===== config.mk =====
export PLATFORM = ihp-sg13g2
export DESIGN_NAME = instruction_queue
export DESIGN_NICKNAME = d
export VERILOG_FILES = /design/src/rtl/instruction_queue.sv
export SDC_FILE = /design/constraint.sdc
export NUM_CORES = 1
export LEC_CHECK = 0
export ABC_AREA = 1
export BUFFER_PORTS_ARGS = -buffer_cell sg13g2_buf_2
export CORE_MARGIN = 20
export CORE_UTILIZATION = 59
export CTS_BUF_LIST = sg13g2_buf_2
export DETAILED_ROUTE_END_ITERATION = 8
export GPL_ROUTABILITY_DRIVEN = 0
export GPL_TIMING_DRIVEN = 1
export PLACE_DENSITY = 0.83
export SLEW_MARGIN = 10
export SYNTH_ARGS = -nofsm -noshare
export SYNTH_HDL_FRONTEND = slang
export SYNTH_SLANG_ARGS = --single-unit

===== constraint.sdc =====
create_clock -name clk -period 1.2 [get_ports clk]
set_clock_uncertainty 0.05 [all_clocks]
set_input_delay 0.12 -clock clk [delete_from_list [all_inputs] [get_ports clk]]
set_output_delay 0.12 -clock clk [all_outputs]
set_load 0.01 [all_outputs]

===== src/rtl/instruction_queue.sv =====
// Instruction prefetch queue: DEPTH-entry circular FIFO with flush, sticky overflow
// and a zeroed output word whenever the queue is empty.
module instruction_queue #(
  parameter int WIDTH = 16,
  parameter int DEPTH = 4,
  localparam int CW = $clog2(DEPTH) + 1
) (
  input  logic             clk,
  input  logic             rst_n,
  input  logic             flush,
  input  logic             ir_load,
  input  logic [WIDTH-1:0] in_value,
  output logic             load_ready,
  input  logic             ir_advance,
  output logic [WIDTH-1:0] out_value,
  output logic             out_valid,
  output logic [CW-1:0]    count,
  output logic             overflow
);

  localparam int PW = $clog2(DEPTH);

  logic [WIDTH-1:0] mem [DEPTH];
  logic [PW-1:0]    wr_ptr;
  logic [PW-1:0]    rd_ptr;
  logic             push;
  logic             pop;

  assign load_ready = (count < CW'(DEPTH));
  assign push       = ir_load && load_ready && !flush;
  assign pop        = ir_advance && (count != '0) && !flush;
  assign out_valid  = (count != '0);
  // Gate the head word so a drained or flushed queue never exposes stale storage.
  assign out_value  = out_valid ? mem[rd_ptr] : '0;

  // NOTE: sequential state uses non-blocking assignments so every register
  // samples pre-edge values; count alone is enough to hide old entries.
  always_ff @(posedge clk or negedge rst_n) begin
    if (!rst_n) begin
      wr_ptr   <= '0;
      rd_ptr   <= '0;
      count    <= '0;
      overflow <= 1'b0;
    end else if (flush) begin
      wr_ptr   <= '0;
      rd_ptr   <= '0;
      count    <= '0;
      overflow <= 1'b0;
    end else begin
      // Pointers wrap naturally at DEPTH because DEPTH is a power of two.
      if (push) wr_ptr <= wr_ptr + PW'(1);
      if (pop)  rd_ptr <= rd_ptr + PW'(1);
      count <= count + CW'(push) - CW'(pop);
      if (ir_load && !load_ready) overflow <= 1'b1;
    end
  end

  // NOTE: storage has no reset; the zeroed count already makes it unobservable,
  // and leaving it out lets the array map onto plain RAM/flops without reset.
  always_ff @(posedge clk) begin
    if (push) mem[wr_ptr] <= in_value;
  end

endmodule


===== ihp-sg13g2_excerpts/config.mk =====
# Excerpt of ihp-sg13g2/config.mk
# A value set with ?= is a default, which the design's own settings replace.
export DONT_USE_CELLS += \
sg13g2_lgcp_1 \
sg13g2_sighold \
sg13g2_slgcp_1 \
sg13g2_dfrbp_2
export MIN_ROUTING_LAYER    ?= Metal2
export MAX_ROUTING_LAYER    ?= Metal5

===== ihp-sg13g2_excerpts/tech.lef =====
# Excerpt of ihp-sg13g2/lef/sg13g2_tech.lef
LAYER Metal2
  TYPE ROUTING ;
  DIRECTION VERTICAL ;
  PITCH 0.48 ;
  WIDTH 0.20 ;
END Metal2
LAYER Metal3
  TYPE ROUTING ;
  DIRECTION HORIZONTAL ;
  PITCH 0.42 ;
  WIDTH 0.20 ;
END Metal3
LAYER Metal4
  TYPE ROUTING ;
  DIRECTION VERTICAL ;
  PITCH 0.48 ;
  WIDTH 0.20 ;
END Metal4
LAYER Metal5
  TYPE ROUTING ;
  DIRECTION HORIZONTAL ;
  PITCH 0.42 ;
  WIDTH 0.20 ;
END Metal5
# Excerpt of ihp-sg13g2/lef/sg13g2_stdcell.lef
SITE CoreSite
  CLASS CORE ;
  SIZE 0.48 BY 3.78 ;
END CoreSite

===== ihp-sg13g2_excerpts/setRC.tcl =====
# Excerpt of ihp-sg13g2/setRC.tcl
# Resistance in kohm and capacitance in pF, per um of wire. Final timing uses extracted values instead.
set_layer_rc -layer Metal2 -resistance 2.53519E-03 -capacitance 1.69121E-04
set_layer_rc -layer Metal3 -resistance 1.54329E-03 -capacitance 1.82832E-04
set_layer_rc -layer Metal4 -resistance 6.31424E-04 -capacitance 1.66454E-04
set_layer_rc -layer Metal5 -resistance 6.84051E-04 -capacitance 8.57431E-05
set_wire_rc -signal -resistance 2.07259E-03 -capacitance 1.73072E-04
set_wire_rc -clock -resistance 2.48603E-03 -capacitance 1.44812E-04

===== ihp-sg13g2_excerpts/cells.lib =====
/* An excerpt, not the whole library; the values are those that the flow read. Cells: for some kinds
   of gate, the type with the most instances after synthesis of run 1. It also covers part of the
   worst setup path after synthesis of run 1. Delay tables are given for some arcs of that path, cut
   to the rows and columns near its slews and loads. The other tables are samples, cut to their
   first index points. Everything else is left out. */
/* ihp-sg13g2/lib/sg13g2_stdcell_typ_1p20V_25C.lib */
library (sg13g2_stdcell_typ_1p20V_25C) {
  delay_model : table_lookup;
  capacitive_load_unit (1,pf);
  leakage_power_unit : "1pW";
  time_unit : "1ns";
  voltage_unit : "1V";
  nom_temperature : 25;
  nom_voltage : 1.2;
  operating_conditions (sg13g2_stdcell_typ_1p20V_25C) {
    process : 1;
    temperature : 25;
    voltage : 1.2;
  }
  lu_table_template (TIMING_DELAY_7x7ds1) {
    variable_1 : input_net_transition;
    variable_2 : total_output_net_capacitance;
  }
  power_lut_template (passive_POWER_7x1ds1) {
    variable_1 : input_transition_time;
  }
  cell (sg13g2_buf_8) {
    area : 23.5872;
    pin (X) {
      direction : "output";
      function : "A";
      max_capacitance : 2.4;
      timing () {
        related_pin : "A";
        timing_sense : positive_unate;
        timing_type : combinational;
        cell_fall (TIMING_DELAY_7x7ds1) {
          index_1 ("0.0186, 0.0966");
          index_2 ("0.001, 0.1872");
          values ( \
            "0.0630408, 0.128584", \
            "0.100198, 0.166951" \
          );
        }
      }
    }
    pin (A) {
      direction : "input";
      capacitance : 0.00856578;
      rise_capacitance : 0.00870885;
      fall_capacitance : 0.00842272;
    }
  }
  cell (sg13g2_dfrbpq_1) {
    area : 48.9888;
    cell_leakage_power : 510.516;
    pin (Q) {
      direction : "output";
      function : "IQ";
      max_capacitance : 0.3;
      timing () {
        related_pin : "CLK";
        timing_sense : non_unate;
        timing_type : rising_edge;
        cell_fall (TIMING_DELAY_7x7ds1) {
          index_1 ("0.0186, 0.0966");
          index_2 ("0.0234, 0.039, 0.0648");
          values ( \
            "0.209118, 0.243731, 0.300859", \
            "0.246853, 0.281603, 0.338701" \
          );
        }
      }
    }
    pin (CLK) {
      direction : "input";
      capacitance : 0.00276968;
      rise_capacitance : 0.00296935;
      fall_capacitance : 0.00253673;
      internal_power () {
        rise_power (passive_POWER_7x1ds1) {
          index_1 ("0.0186, 0.0966");
          values ( \
            "0.0110468, 0.0106605" \
          );
        }
      }
    }
    pin (D) {
      direction : "input";
      capacitance : 0.00141962;
      rise_capacitance : 0.00140953;
      fall_capacitance : 0.00142972;
    }
    pin (RESET_B) {
      direction : "input";
      capacitance : 0.00508666;
      rise_capacitance : 0.00509659;
      fall_capacitance : 0.00507838;
    }
    ff (IQ,IQN) {
      clear : "RESET_B'";
      clocked_on : "CLK";
      next_state : "D";
    }
  }
  cell (sg13g2_inv_4) {
    area : 10.8864;
    pin (Y) {
      direction : "output";
      function : "!(A)";
      max_capacitance : 1.2;
      timing () {
        related_pin : "A";
        timing_sense : negative_unate;
        timing_type : combinational;
        cell_rise (TIMING_DELAY_7x7ds1) {
          index_1 ("0.0186, 0.0966, 0.174");
          index_2 ("0.001, 0.0936, 0.156");
          values ( \
            "0.01671, 0.0844096, 0.127816", \
            "0.031066, 0.126824, 0.17191", \
            "0.0379709, 0.16034, 0.210845" \
          );
        }
      }
    }
    pin (A) {
      direction : "input";
      capacitance : 0.0112211;
      rise_capacitance : 0.0114223;
      fall_capacitance : 0.0110198;
    }
  }
  cell (sg13g2_nand2_1) {
    area : 7.2576;
    cell_leakage_power : 81.2456;
    pin (Y) {
      direction : "output";
      function : "!(A*B)";
      max_capacitance : 0.3;
    }
    pin (A) {
      direction : "input";
      capacitance : 0.00288593;
      rise_capacitance : 0.00292764;
      fall_capacitance : 0.00284422;
    }
    pin (B) {
      direction : "input";
      capacitance : 0.00297812;
      rise_capacitance : 0.00309603;
      fall_capacitance : 0.0028602;
    }
  }
  cell (sg13g2_nand2_2) {
    area : 10.8864;
    pin (Y) {
      direction : "output";
      function : "!(A*B)";
      max_capacitance : 0.6;
      timing () {
        related_pin : "A";
        timing_sense : negative_unate;
        timing_type : combinational;
        cell_fall (TIMING_DELAY_7x7ds1) {
          index_1 ("0.0186, 0.0966");
          index_2 ("0.001, 0.0468");
          values ( \
            "0.027759, 0.128487", \
            "0.0486642, 0.169885" \
          );
        }
      }
    }
    pin (A) {
      direction : "input";
      capacitance : 0.00559162;
      rise_capacitance : 0.00568422;
      fall_capacitance : 0.00549903;
    }
    pin (B) {
      direction : "input";
      capacitance : 0.00571313;
      rise_capacitance : 0.00595231;
      fall_capacitance : 0.00547395;
    }
  }
  cell (sg13g2_nor2_2) {
    area : 10.8864;
    pin (Y) {
      direction : "output";
      function : "!(A+B)";
      max_capacitance : 0.3;
      timing () {
        related_pin : "B";
        timing_sense : negative_unate;
        timing_type : combinational;
        cell_rise (TIMING_DELAY_7x7ds1) {
          index_1 ("0.0186, 0.0966");
          index_2 ("0.001, 0.0234");
          values ( \
            "0.0310609, 0.0993172", \
            "0.0515849, 0.133242" \
          );
        }
      }
    }
    pin (A) {
      direction : "input";
      capacitance : 0.00580332;
      rise_capacitance : 0.0057576;
      fall_capacitance : 0.00584904;
    }
    pin (B) {
      direction : "input";
      capacitance : 0.00560432;
      rise_capacitance : 0.00575112;
      fall_capacitance : 0.00545751;
    }
  }
  cell (sg13g2_o21ai_1) {
    area : 9.072;
    cell_leakage_power : 126.64;
    pin (Y) {
      direction : "output";
      function : "!((A1+A2)*B1)";
      max_capacitance : 0.3;
      timing () {
        related_pin : "A2";
        timing_sense : negative_unate;
        timing_type : combinational;
        cell_rise (TIMING_DELAY_7x7ds1) {
          index_1 ("0.0186, 0.0966");
          index_2 ("0.001, 0.0234");
          values ( \
            "0.0584838, 0.216364", \
            "0.0878974, 0.251992" \
          );
        }
      }
    }
    pin (A1) {
      direction : "input";
      capacitance : 0.00337155;
      rise_capacitance : 0.00346418;
      fall_capacitance : 0.00327892;
    }
    pin (A2) {
      direction : "input";
      capacitance : 0.0033406;
      rise_capacitance : 0.00352754;
      fall_capacitance : 0.00315366;
    }
    pin (B1) {
      direction : "input";
      capacitance : 0.00320963;
      rise_capacitance : 0.00329962;
      fall_capacitance : 0.00311964;
    }
  }
}

# After elaboration in Yosys (flattened, before gate mapping)
# Memory sizes are Yosys's and may differ from the RTL's.
# Cells that the tools add are included.
# op_classes
add_sub_neg	4
n_mul	0
div_mod_pow	0
order_cmp	1
n_eq_ne	0
shifts	0
mux	10
n_bitwise	0
n_reduce_logical	11
# ops
cell	count
$mux W16	1
$mux W2	4
$reduce_bool A2 Y1	3
$logic_and A1 B1 Y1	5
$add A2 B1 Y2 const B	2
$mux W1	4
$add A3 B1 Y3	1
$lt A3 B3 Y1 const B	1
$mux W3	1
$reduce_bool A3 Y1	1
$sub A3 B1 Y3	1
$logic_not A1 Y1	2
# word_totals
reg_bits	8
latchBits	0
ram_bits	64
romBits	0
in_bits	21
output_inout_bits	22
n_memories	1
# memory_table
memory	depth	word_bits	rd	rd_ports_with_merged_regs	wr	line_no	rtl
mem	4	16	1	0	1	23	logic [WIDTH-1:0] mem [DEPTH];

# Depth between registers and ports, before layout
# Gate-level depths: netlist of run 1.
# depth
word_depth	6
mapped_depth	8
depth_no_buf	8

# Worst setup path before layout of run 1
# No wires, ideal clock.
# synth_timing
path_type	flip-flop to flip-flop
start	register count[2]
end	memory mem[2][10]
setup_time_ps	126
arrival_time_ps	784
setup_slack_ps	240
path_stages_with_launch	8
path_cell_list	dfrbpq_1 > inv_4 > nand2_2 > nor2_2 > nand3_1 > buf_4 > buf_8 > o21ai_1
# synth_between
elab_chain_cells	5
# synth_lines
item	line_no	rtl
start: declaration	17	output logic [CW-1:0] count,
start signal: assignment	53	count <= count + CW'(push) - CW'(pop);
$lt A3 B3 Y1	29	assign load_ready = (count < CW'(DEPTH));
via load_ready	13	output logic load_ready,
$logic_and A1 B1 Y1 (2 in series)	30	assign push = ir_load && load_ready && !flush;
$mux W1	61	if (push) mem[wr_ptr] <= in_value;
$mux W1 (not written as such)	61	
end: declaration	23	
# The timed path passes the listed nets, and every way through them passes these cells.

# Worst setup path in the final report of run 1
# layout_timing
start	register rd_ptr[0]
end	output out_value[8]
# layout_between
elab_chain_cells	2
# layout_lines
item	line_no	rtl
start: declaration	25	logic [PW-1:0] rd_ptr;
start signal: assignment	52	if (pop) rd_ptr <= rd_ptr + PW'(1);
$mem_v2 Z4 W16	-	
$mux W16	34	assign out_value = out_valid ? mem[rd_ptr] : '0;
end: declaration	15	output logic [WIDTH-1:0] out_value,
# Every way passes these cells.

# Use of the excerpt's cells after synthesis of run 1
# synth_cells_by_type
cell_type	count	area_um2
o21ai_1	83	753.0
nand2_1	73	529.8
dfrbpq_1	72	3527.2
buf_8	12	283.0
nand2_2	2	21.8
inv_4	1	10.9
nor2_2	1	10.9
other types (13)	161	1313.6
total	405	6450.2

# Cell delays on the worst setup path before layout of run 1
# No wires, ideal clock.
# synth_path_start
path_type	flip-flop to flip-flop
launch_clock_arrival_ns	0.0000
# synth_path_arcs
cell_type	arc	edges	input_slew_ns	output_load_pF	cell_delay_ns	t_out_ns
dfrbpq_1	CLK->Q	rise->fall	0.0000	0.0332	0.2219	0.2219
inv_4	A->Y	fall->rise	0.1079	0.0157	0.0479	0.2698
nand2_2	A->Y	rise->fall	0.0387	0.0170	0.0701	0.3399
nor2_2	B->Y	fall->rise	0.0645	0.0177	0.0999	0.4397
nand3_1	A->Y	rise->fall	0.0954	0.0036	0.0858	0.5255
buf_4	A->X	fall->fall	0.0669	0.0338	0.1086	0.6341
buf_8	A->X	fall->fall	0.0415	0.0313	0.0847	0.7188
o21ai_1	A2->Y	fall->rise	0.0280	0.0014	0.0649	0.7837
# synth_capture
arrival_time_ns	0.7837
required_time_ns	1.0235
setup_slack_ns	0.2398

==> results of run 1 <==
-- synth_stat cells (all sizes together) --
cell	instances	share of area [%]
a21oi	38	5.4
and3	1	0.20
buf	27	6.6
dfrbpq	72	55
inv	43	3.7
nand2	75	8.6
nand2b	32	4.5
nand3	24	3.4
nand4	1	0.17
nor2	7	0.84
nor3	1	0.14
o21ai	83	12
tiehi	1	0.11
-- state kept, by name, summed over array words and instances, names as in the netlist --
signal    flops
rd_ptr        2
mem          64
overflow      1
count         3
wr_ptr        2
-- logic make-up after synthesis --
family	share of synthesized area (%)
other cells	0.113
buf+inv	10.3
compound gates	17.1
simple gates	17.8
flops	54.7
-- through the flow --
step	hold WS [ps]	TNS, ps	util (%)
CTS	3.02	-733	77.9
global placement	225	0	70.4
finish	49.2	-432	80.0
floorplan	126	0	-
detailed placement	226	-24.6	70.4
global route	17.3	-2170	80.0
-- cell type report --
cell class | count | area [sq um] | area share, %
clock inverters | 8 | 43.5 | 0.532
repair buffers | 116 | 1440 | 17.5
clock buffers | 17 | 154 | 1.88
multi-input cells | 262 | 2310 | 28.2
inverters | 43 | 252 | 3.08
tie cells | 64 | 464 | 5.67
flip-flops and latches | 72 | 3530 | 43.1
-- worst max-delay path, stage by stage, from the launching register on --
cell and delay [ps]:
dfrbpq_2 230, inv_4 50, buf_16 90, buf_16 80, nand2b_1 40, nand3_1 80, a21oi_1 90, buf_2 100
-- worst paths after layout --
check	startpoint	end	slack, ps	cells after the start
worst max-delay path	rd_ptr[0]$_DFFE_PN0P_	out_value[8]	-50	7
worst min-delay path	ir_advance	rd_ptr[0]$_DFFE_PN0P_	50	5
worst max register to register	count[2]$_DFF_PN0_	mem[1][15]$_DFFE_PP_	70	8
worst min register to register	mem[1][7]$_DFFE_PP_	mem[1][7]$_DFFE_PP_	250	2
max in group asynchronous	rst_n	wr_ptr[0]$_DFFE_PN0P_	690	2
min in group asynchronous	rst_n	rd_ptr[1]$_DFFE_PN0P_	380	2
-- power breakdown --
group | total [mW] | internal (mW) | switching [mW]
clock network | 0.834 | 0.295 | 0.539
logic | 1.55 | 0.744 | 0.803
registers | 4.38 | 4.14 | 0.241
-- repair_timing --
action / 4_1_cts / 5_1_grt
setup buffers: 5 / 9
hold buffers: 18 / 1
gates resized for setup: 43 / 27
endpoints found under the hold margin: 70 / 3
setup endpoints to repair: 41 / 65
pin swaps: 7 / 11
-- layer usage --
| layer | track usage [%] | vias to the layer above | wire length, um |
|---|---|---|---|
| Metal1 | - | 1663 | - |
| Metal2 | 21.2 | 1430 | 6810 |
| Metal3 | 11.4 | 94 | 5110 |
| Metal4 | 0.0438 | 2 | 467 |
| Metal5 | 0 | - | 16 |
==> results.toml, run 1 <==
[run]
maxCapViolCount = 0

[yosys]
ys_seq_elements = 72
synth_cells = 405
synth_area_per_cell_sq_um = 15.9
synth-seq-area-share_pct = 54.7
syn_area_sq_um = 6450
ys_warn_count = 1
yosysUniqueCellTypes = 20

[clock_network]
clk_latency_ps = 320
cts.sinks = 72
cts_buffers = 17
cts_tree = "built"
clk_pin_slew_ps = 60
ctsLongestPathBuffers = 2
cts_root_buffer = "buf_2"
htree_levels = 4

[sta]
worst_pin_slew_ps = 175
slew_viol_final = 0
drv_fanout = 1
hold_viol = 0
period_needed_ps = 1250
finalCritPeriodShare_pct = 104
finalSetupViolations = 15
max_slew_margin_pct = 93.0
rsz0062_at_grt = "true"
setup_ws_ps = -50.4
fmax_ghz = 0.800

[detailed_routing]
routed_wl_um = 12400
via_count = 3189
vias_per_cell = 5.48
first_iter_violations = 189
drc_errors = 0
wire_per_inst_um = 21.3
antenna_left = 0
drt_first_pass_iters = 4

[floorplan]
dieArea_sq_um = 20900
die_h_um = 145
io_pins = 43
n_tap_cell = 0
start_util_pct = 63.0
core_area_sq_um = 10200
die_x_um = 145
rows = 26

[cells_and_area]
area_growth_pct = 27.0
final_cell_area_sq_um = 8190
final_common_cell = "o21ai_1"
num-nets-final = 597
stdcell_count = 582
fillCellCount = 410
drive_gt1_share_pct = 19.9
diodes = 0
layout_common_cells = "83 x o21ai_1, 73 x nand2_1, 72 x buf_2"

[outcome]
status = "complete, but fails checks"
violations = "fanout limit, setup timing"

[placement]
dp.cells = 525
numPortBuffers = 42
place_ws_ps = -12.9
dp_hpwl_um = 8610
place_area_sq_um = 7210

[critical_path]
crit_fanout = 8
start_kind = "flip-flop"
required_ps = 1030
critPathKind = "flip-flop to output port"
cp.arrival_ps = 1080
cp-end-kind = "output port"

[grt]
grt_pass1_vias = 3075
grt_max_degree = 17
grt_overflow_total = 0
antenna_found_initial = 0
track_usage_pct = 7.84
grt_pass1_wl_um = 18800

[pwr]
ir_drop_mv = 16.6
power.leakage_nw = 187
power_density_nw_per_um2 = 826
total_power_mw = 6.76

[worst_hold_path]
hp-class = "input port to flip-flop"
Power figures use the tool's default switching activity.
==> run 2: changes to the inputs <==
--- a/config.mk
+++ b/config.mk
@@ -10,3 +10,3 @@
 export CORE_MARGIN = 20
-export CORE_UTILIZATION = 59
+export CORE_UTILIZATION = 40
 export CTS_BUF_LIST = sg13g2_buf_2
@@ -15,3 +15,3 @@
 export GPL_TIMING_DRIVEN = 1
-export PLACE_DENSITY = 0.83
+export PLACE_DENSITY = 0.56
 export SLEW_MARGIN = 10
--- a/constraint.sdc
+++ b/constraint.sdc
@@ -4,2 +4,2 @@
 set_output_delay 0.12 -clock clk [all_outputs]
-set_load 0.01 [all_outputs]
+set_load 0.05 [all_outputs]
==> run 2 against run 1 <==
  * The flow still finishes with violations (fanout limit, setup timing)
  * Final cell count up 3.6%
  * Register-to-register slack worse by 70 ps
  * Via count down 5.3%
  * First-iteration DRC count down 42%
  * Sequential power about the same
  * Non-clock buffer count up 14
  * Critical endpoint is now out_value[11]
  * Total power up 11%
  * Flip-flop and latch count unchanged
  * Clock-buffer cell count up 7
  * Largest power group unchanged
  * Critical path depth unchanged
  * Sequential share of layout area down 3.9 points
  * Die area up 33%
==> results.toml, run 2 (same netlist as run 1, synthesis figures left out) <==
[detailed_routing]
vias_per_cell = 5.01
antenna_left = 0
via_count = 3021
first_iter_violations = 110
wire_per_inst_um = 19.7
routed_wl_um = 11900
drt_first_pass_iters = 4
drc_errors = 0

[sta]
period_needed_ps = 1270
hold_viol = 0
finalSetupViolations = 16
max_slew_margin_pct = 93.3
worst_hold_slack_ps = 42.2
drv_fanout = 1
fmax_ghz = 0.784
rsz0062_at_grt = "true"
finalCritPeriodShare_pct = 106
worst_pin_slew_ps = 169
setup_ws_ps = -74.8
slew_viol_final = 0

[critical_path]
cpMostUsedCell = "buf_8"
required_ps = 1030
crit_family = "buffers and inverters"
cp-end-kind = "output port"
critPathSlowestCell = "dfrbpq_2"
critPathKind = "flip-flop to output port"
critical-path-max-stage-delay_ps = 220
cp.arrival_ps = 1100
cp_cell_sequence = "inv_4 > buf_8 > buf_8 > a21oi_2 > o21ai_1 > a21oi_2 > buf_8"
crit_fanout = 7
start_kind = "flip-flop"
path_buf_inv = 4

[outcome]
violations = "fanout limit, setup timing"
status = "complete, but fails checks"

[clock_network]
cts_buffers = 17
cts_root_buffer = "buf_2"
cts_tree = "built"
htree_levels = 4
ctsLongestPathBuffers = 2
clk_latency_ps = 320
clk_pin_slew_ps = 60
cts.sinks = 72

[floorplan]
core_area_sq_um = 15300
start_util_pct = 42.1
n_tap_cell = 0
die_x_um = 167
io_pins = 43
dieArea_sq_um = 27900
die_h_um = 167
rows = 32

[placement]
dp.cells = 530
numPortBuffers = 42
dp_hpwl_um = 8400

[grt]
track_usage_pct = 5.74
grt_max_degree = 17
grt_pass1_wl_um = 18500
antenna_found_initial = 0
grt_overflow_total = 0
grt_pass1_vias = 3117

[cells_and_area]
diodes = 0
largest_reg_flops = 64
drive_gt1_share_pct = 25.0
num-nets-final = 611
stdcell_count = 603
area_growth_pct = 39.7
reg_top3 = "mem (64), count (3)"
final_common_cell = "o21ai_1"
layout_common_cells = "83 x o21ai_1, 73 x nand2_1, 67 x dfrbpq_1"
regMostFlops = "mem"

[worst_hold_path]
hp-class = "input port to flip-flop"

[pwr]
ir_drop_mv = 13.7
power.leakage_nw = 457
total_power_mw = 7.52
power_density_nw_per_um2 = 835

[run]
maxCapViolCount = 0
[run 2: changes by cell type in the layout (fill, tap and decap cells not counted), moves of 2 or more]
cell / previous run / this run
a21oi_1: 27 / 10
a21oi_2: 11 / 28
buf_1: 21 / 24
buf_2: 72 / 56
buf_4: 12 / 10
buf_8: 5 / 40
[run 2: where the power goes]
group | internal, mW | switching [mW]
sequential | 4.14 | 0.214
clock | 0.406 | 0.575
combinational | 1.10 | 1.09
[run 2: worst paths after layout]
check | startpoint | end | slack [ps] | depth (start not counted)
max in group asynchronous | rst_n | count[1]$_DFF_PN0_ | 690 | 2
hold / removal | ir_advance | rd_ptr[0]$_DFFE_PN0P_ | 40 | 5
setup / recovery | rd_ptr[0]$_DFFE_PN0P_ | out_value[11] | -70 | 7
min in group asynchronous | rst_n | rd_ptr[1]$_DFFE_PN0P_ | 390 | 2
setup reg to reg | count[2]$_DFF_PN0_ | mem[0][12]$_DFFE_PP_ | 0 | 8
hold reg to reg | mem[0][10]$_DFFE_PP_ | mem[0][10]$_DFFE_PP_ | 240 | 2
[run 2: cell type report]
class	count	area, sq um
clock buffers	24	218
clock inverters	8	43.5
fillers	849	6320
inverters	43	263
multi-input cells	262	2400
flip-flops and latches	72	3540
tie cells	64	464
repair buffers	130	2090
[run 2: tightest hold or removal path, delay by kind of cell]
kind / cells / cell delay [ps]
buffers and inverters: 2 / 90
AND/OR/NAND/NOR: 2 / 120
AO/OA/AOI/OAI: 1 / 60
[run 2: repair_timing]
action | in CTS | in global routing
endpoints found under the hold margin | 68 | 4
pin swaps | 20 | 14
gates cloned | 0 | 0
resized for setup | 87 | 47
setup buffers | 3 | 20
setup endpoints to repair | 16 | 52
hold buffers | 18 | 1
[run 2: metrics by stage]
stage | area (sq um) | setup slack (ps) | util [%] | TNS [ps]
floorplan | 6970 | 12.3 | - | 0
detailed placement | 7360 | 49.2 | 48.0 | 0
global route | 9010 | -186 | 58.8 | -4790
CTS | 8550 | -87.3 | 55.8 | -1230
finish | 9010 | -74.8 | 58.8 | -778
global placement | 7360 | 101 | 48.0 | 0
[run 2: metal layers]
metal   GRT usage, %  routed length [um]  vias to the layer above
Metal5             0                  15                        -
Metal4             0                 109                        2
Metal3          9.12                4910                       23
Metal2          14.5                6820                     1300
Metal1             -                   -                     1696
==> run 3: changes to the inputs <==
ABC_AREA = default   (was 1)
BUFFER_PORTS_ARGS = default   (was -buffer_cell sg13g2_buf_2)
DONT_BUFFER_PORTS = 1   (was default)
PLACE_DENSITY = 0.53   (was 0.56)
==> run 3 against run 2 <==
  * Clock-buffer cell count is 7 lower
  * The run still ends with fanout limit, setup timing unresolved
  * Largest cell class unchanged
  * Flip-flop and latch count unchanged
  * Setup slack got worse by 23 ps
  * Total power fell by 19%
==> results.toml, run 3 <==
[outcome]
status = "complete, but fails checks"
violations = "fanout limit, setup timing"

[sta]
tns_ps = -1310
worst_pin_slew_ps = 273
slew_viol_final = 0
period_needed_ps = 1300
hold_viol = 0
drv_fanout = 1
rsz0062_at_grt = "true"
finalCritPeriodShare_pct = 108
setup_ws_ps = -97.5
max_slew_margin_pct = 89.1
worst_hold_slack_ps = 62.7
finalSetupViolations = 20
fmax_ghz = 0.771

[clock_network]
clk_latency_ps = 340
cts_root_buffer = "buf_2"
ctsLongestPathBuffers = 2
clk_pin_slew_ps = 70
cts.sinks = 72
cts_tree = "built"
htree_levels = 4
cts_buffers = 17

[critical_path]
critPathKind = "flip-flop to output port"
r2r-end = "mem[1][6]$_DFFE_PP_"
required_ps = 1030
r2r_cells = 7
setup.worst_path.end = "out_value[5]"
rrSetupSlack_ps = -10
cp-end-kind = "output port"
critPathLaunch = "rd_ptr[0]$_DFFE_PN0P_"
rr_startpoint = "count[2]$_DFF_PN0_"
cp.arrival_ps = 1130
crit_fanout = 8
start_kind = "flip-flop"

[yosys]
synth_area_leader_cell = "dfrbpq_1"
ys_seq_elements = 72
synth_area_per_cell_sq_um = 27.2
synth_top_area_share_pct = 57.5
yosysUniqueCellTypes = 31
synth_ff_type = "dfrbpq_1"
synth.most_common_cell = "dfrbpq_1"
syn_area_sq_um = 6130
synth_cells = 225
synth-seq-area-share_pct = 57.5
synth.area.top_cells = "dfrbpq_1 58%, mux2_1 14%, mux4_1 9.9%, mux2_2 5.9%, and2_1 2.4%"
ys_warn_count = 1
yosys-top-cells-count = "72 x dfrbpq_1, 46 x mux2_1, 18 x mux2_2"

[floorplan]
n_tap_cell = 0
die_x_um = 164
dieArea_sq_um = 26800
core_area_sq_um = 14900
rows = 32
io_pins = 43
start_util_pct = 41.1
die_h_um = 164

[cells_and_area]
num-nets-final = 385
diodes = 0
area_growth_pct = 26.3
final_common_cell = "dfrbpq_1"
largest_reg_flops = 64
drive_gt1_share_pct = 23.2
stdcell_count = 370
utilization_pct = 51.9
reg_top3 = "mem (64), count (3)"
regMostFlops = "mem"
layout_common_cells = "68 x dfrbpq_1, 64 x tiehi, 46 x mux2_1"

[detailed_routing]
via_count = 2050
wire_per_inst_um = 28.7
routed_wl_um = 10600
drt_first_pass_iters = 4
antenna_left = 0
vias_per_cell = 5.54
drc_errors = 0
first_iter_violations = 70

[grt]
grt_pass1_wl_um = 15700
grt_pass1_vias = 2253
grt_max_degree = 17
track_usage_pct = 5.55
antenna_found_initial = 0
grt_overflow_total = 0

[placement]
dp.cells = 309
numPortBuffers = 0
dp_hpwl_um = 7150

[pwr]
power.leakage_nw = 507
ir_drop_mv = 8.11
power_density_nw_per_um2 = 792

[run]
maxCapViolCount = 0

[worst_hold_path]
hp-class = "input port to flip-flop"
-- run 3: worst max-delay path: stages, from the launching register on --
cell	delay, ps
dfrbpq_2	270
buf_16	120
mux4_1	220
and2_2	100
buf_8	90
-- run 3: logic make-up after synthesis --
| family | Yosys count | share of synthesized area (%) |
|---|---|---|
| xor+xnor | 3 | 0.710 |
| flops | 72 | 57.5 |
| mux | 80 | 29.4 |
| other cells | 1 | 0.118 |
| buf+inv | 16 | 3.43 |
| simple gates | 43 | 7.16 |
| compound gates | 10 | 1.60 |
-- run 3: worst min path at each step --
stage	startpoint	endpoint	slack, ps	cells past startpoint
2_1_floorplan	rst_n	overflow$_DFFE_PN0P_	170	0
3_3_place_gp	flush	wr_ptr[1]$_DFFE_PN0P_	140	1
3_5_place_dp	flush	count[0]$_DFF_PN0_	140	1
4_1_cts	flush	mem[2][11]$_DFFE_PP_	2	3
5_1_grt	ir_advance	count[1]$_DFF_PN0_	30	4
6_report	ir_advance	count[1]$_DFF_PN0_	60	4
-- run 3: area by class of cell --
type	instances	area, sq um
inverters	3	16.3
fillers	799	7180
clock buffers	17	154
multi-input cells	136	2400
repair buffers	70	1120
tie cells	64	464
clock inverters	8	43.5
flip-flops and latches	72	3530
-- run 3: what timing repair did --
| item | CTS | global route |
|---|---|---|
| gates cloned | 0 | 0 |
| endpoints found under the setup margin | 17 | 44 |
| hold buffers | 21 | 3 |
| endpoints found under the hold margin | 80 | 10 |
| pin swaps | 7 | 5 |
| setup buffers | 1 | 11 |
| gates resized for setup | 13 | 23 |
-- run 3: per-stage QoR --
| stage | area (sq um) | total power, mW | setup WS [ps] |
|---|---|---|---|
| 4_1_cts | 7450 | 6.13 | -134 |
| 5_1_grt | 7740 | 6.39 | -217 |
| 2_1_floorplan | 6620 | 4.97 | -167 |
| 6_report | 7740 | 6.13 | -97.5 |
| 3_3_place_gp | 6830 | 5.19 | 57.0 |
| 3_5_place_dp | 6830 | 5.21 | 39.7 |
-- run 3: report_power, final --
group	total, mW	switching (mW)	internal (mW)
Sequential	4.23	0.205	4.02
Clock	0.854	0.558	0.296
Combinational	1.05	0.370	0.677
Total	6.13	1.13	4.99
-- run 3: per-layer routing --
layer	vias up	track usage, %	wire length, um
Metal4	0	0	86
Metal2	924	13.2	5710
Metal5	-	0	0
Metal3	18	9.43	4830
Metal1	1108	-	-
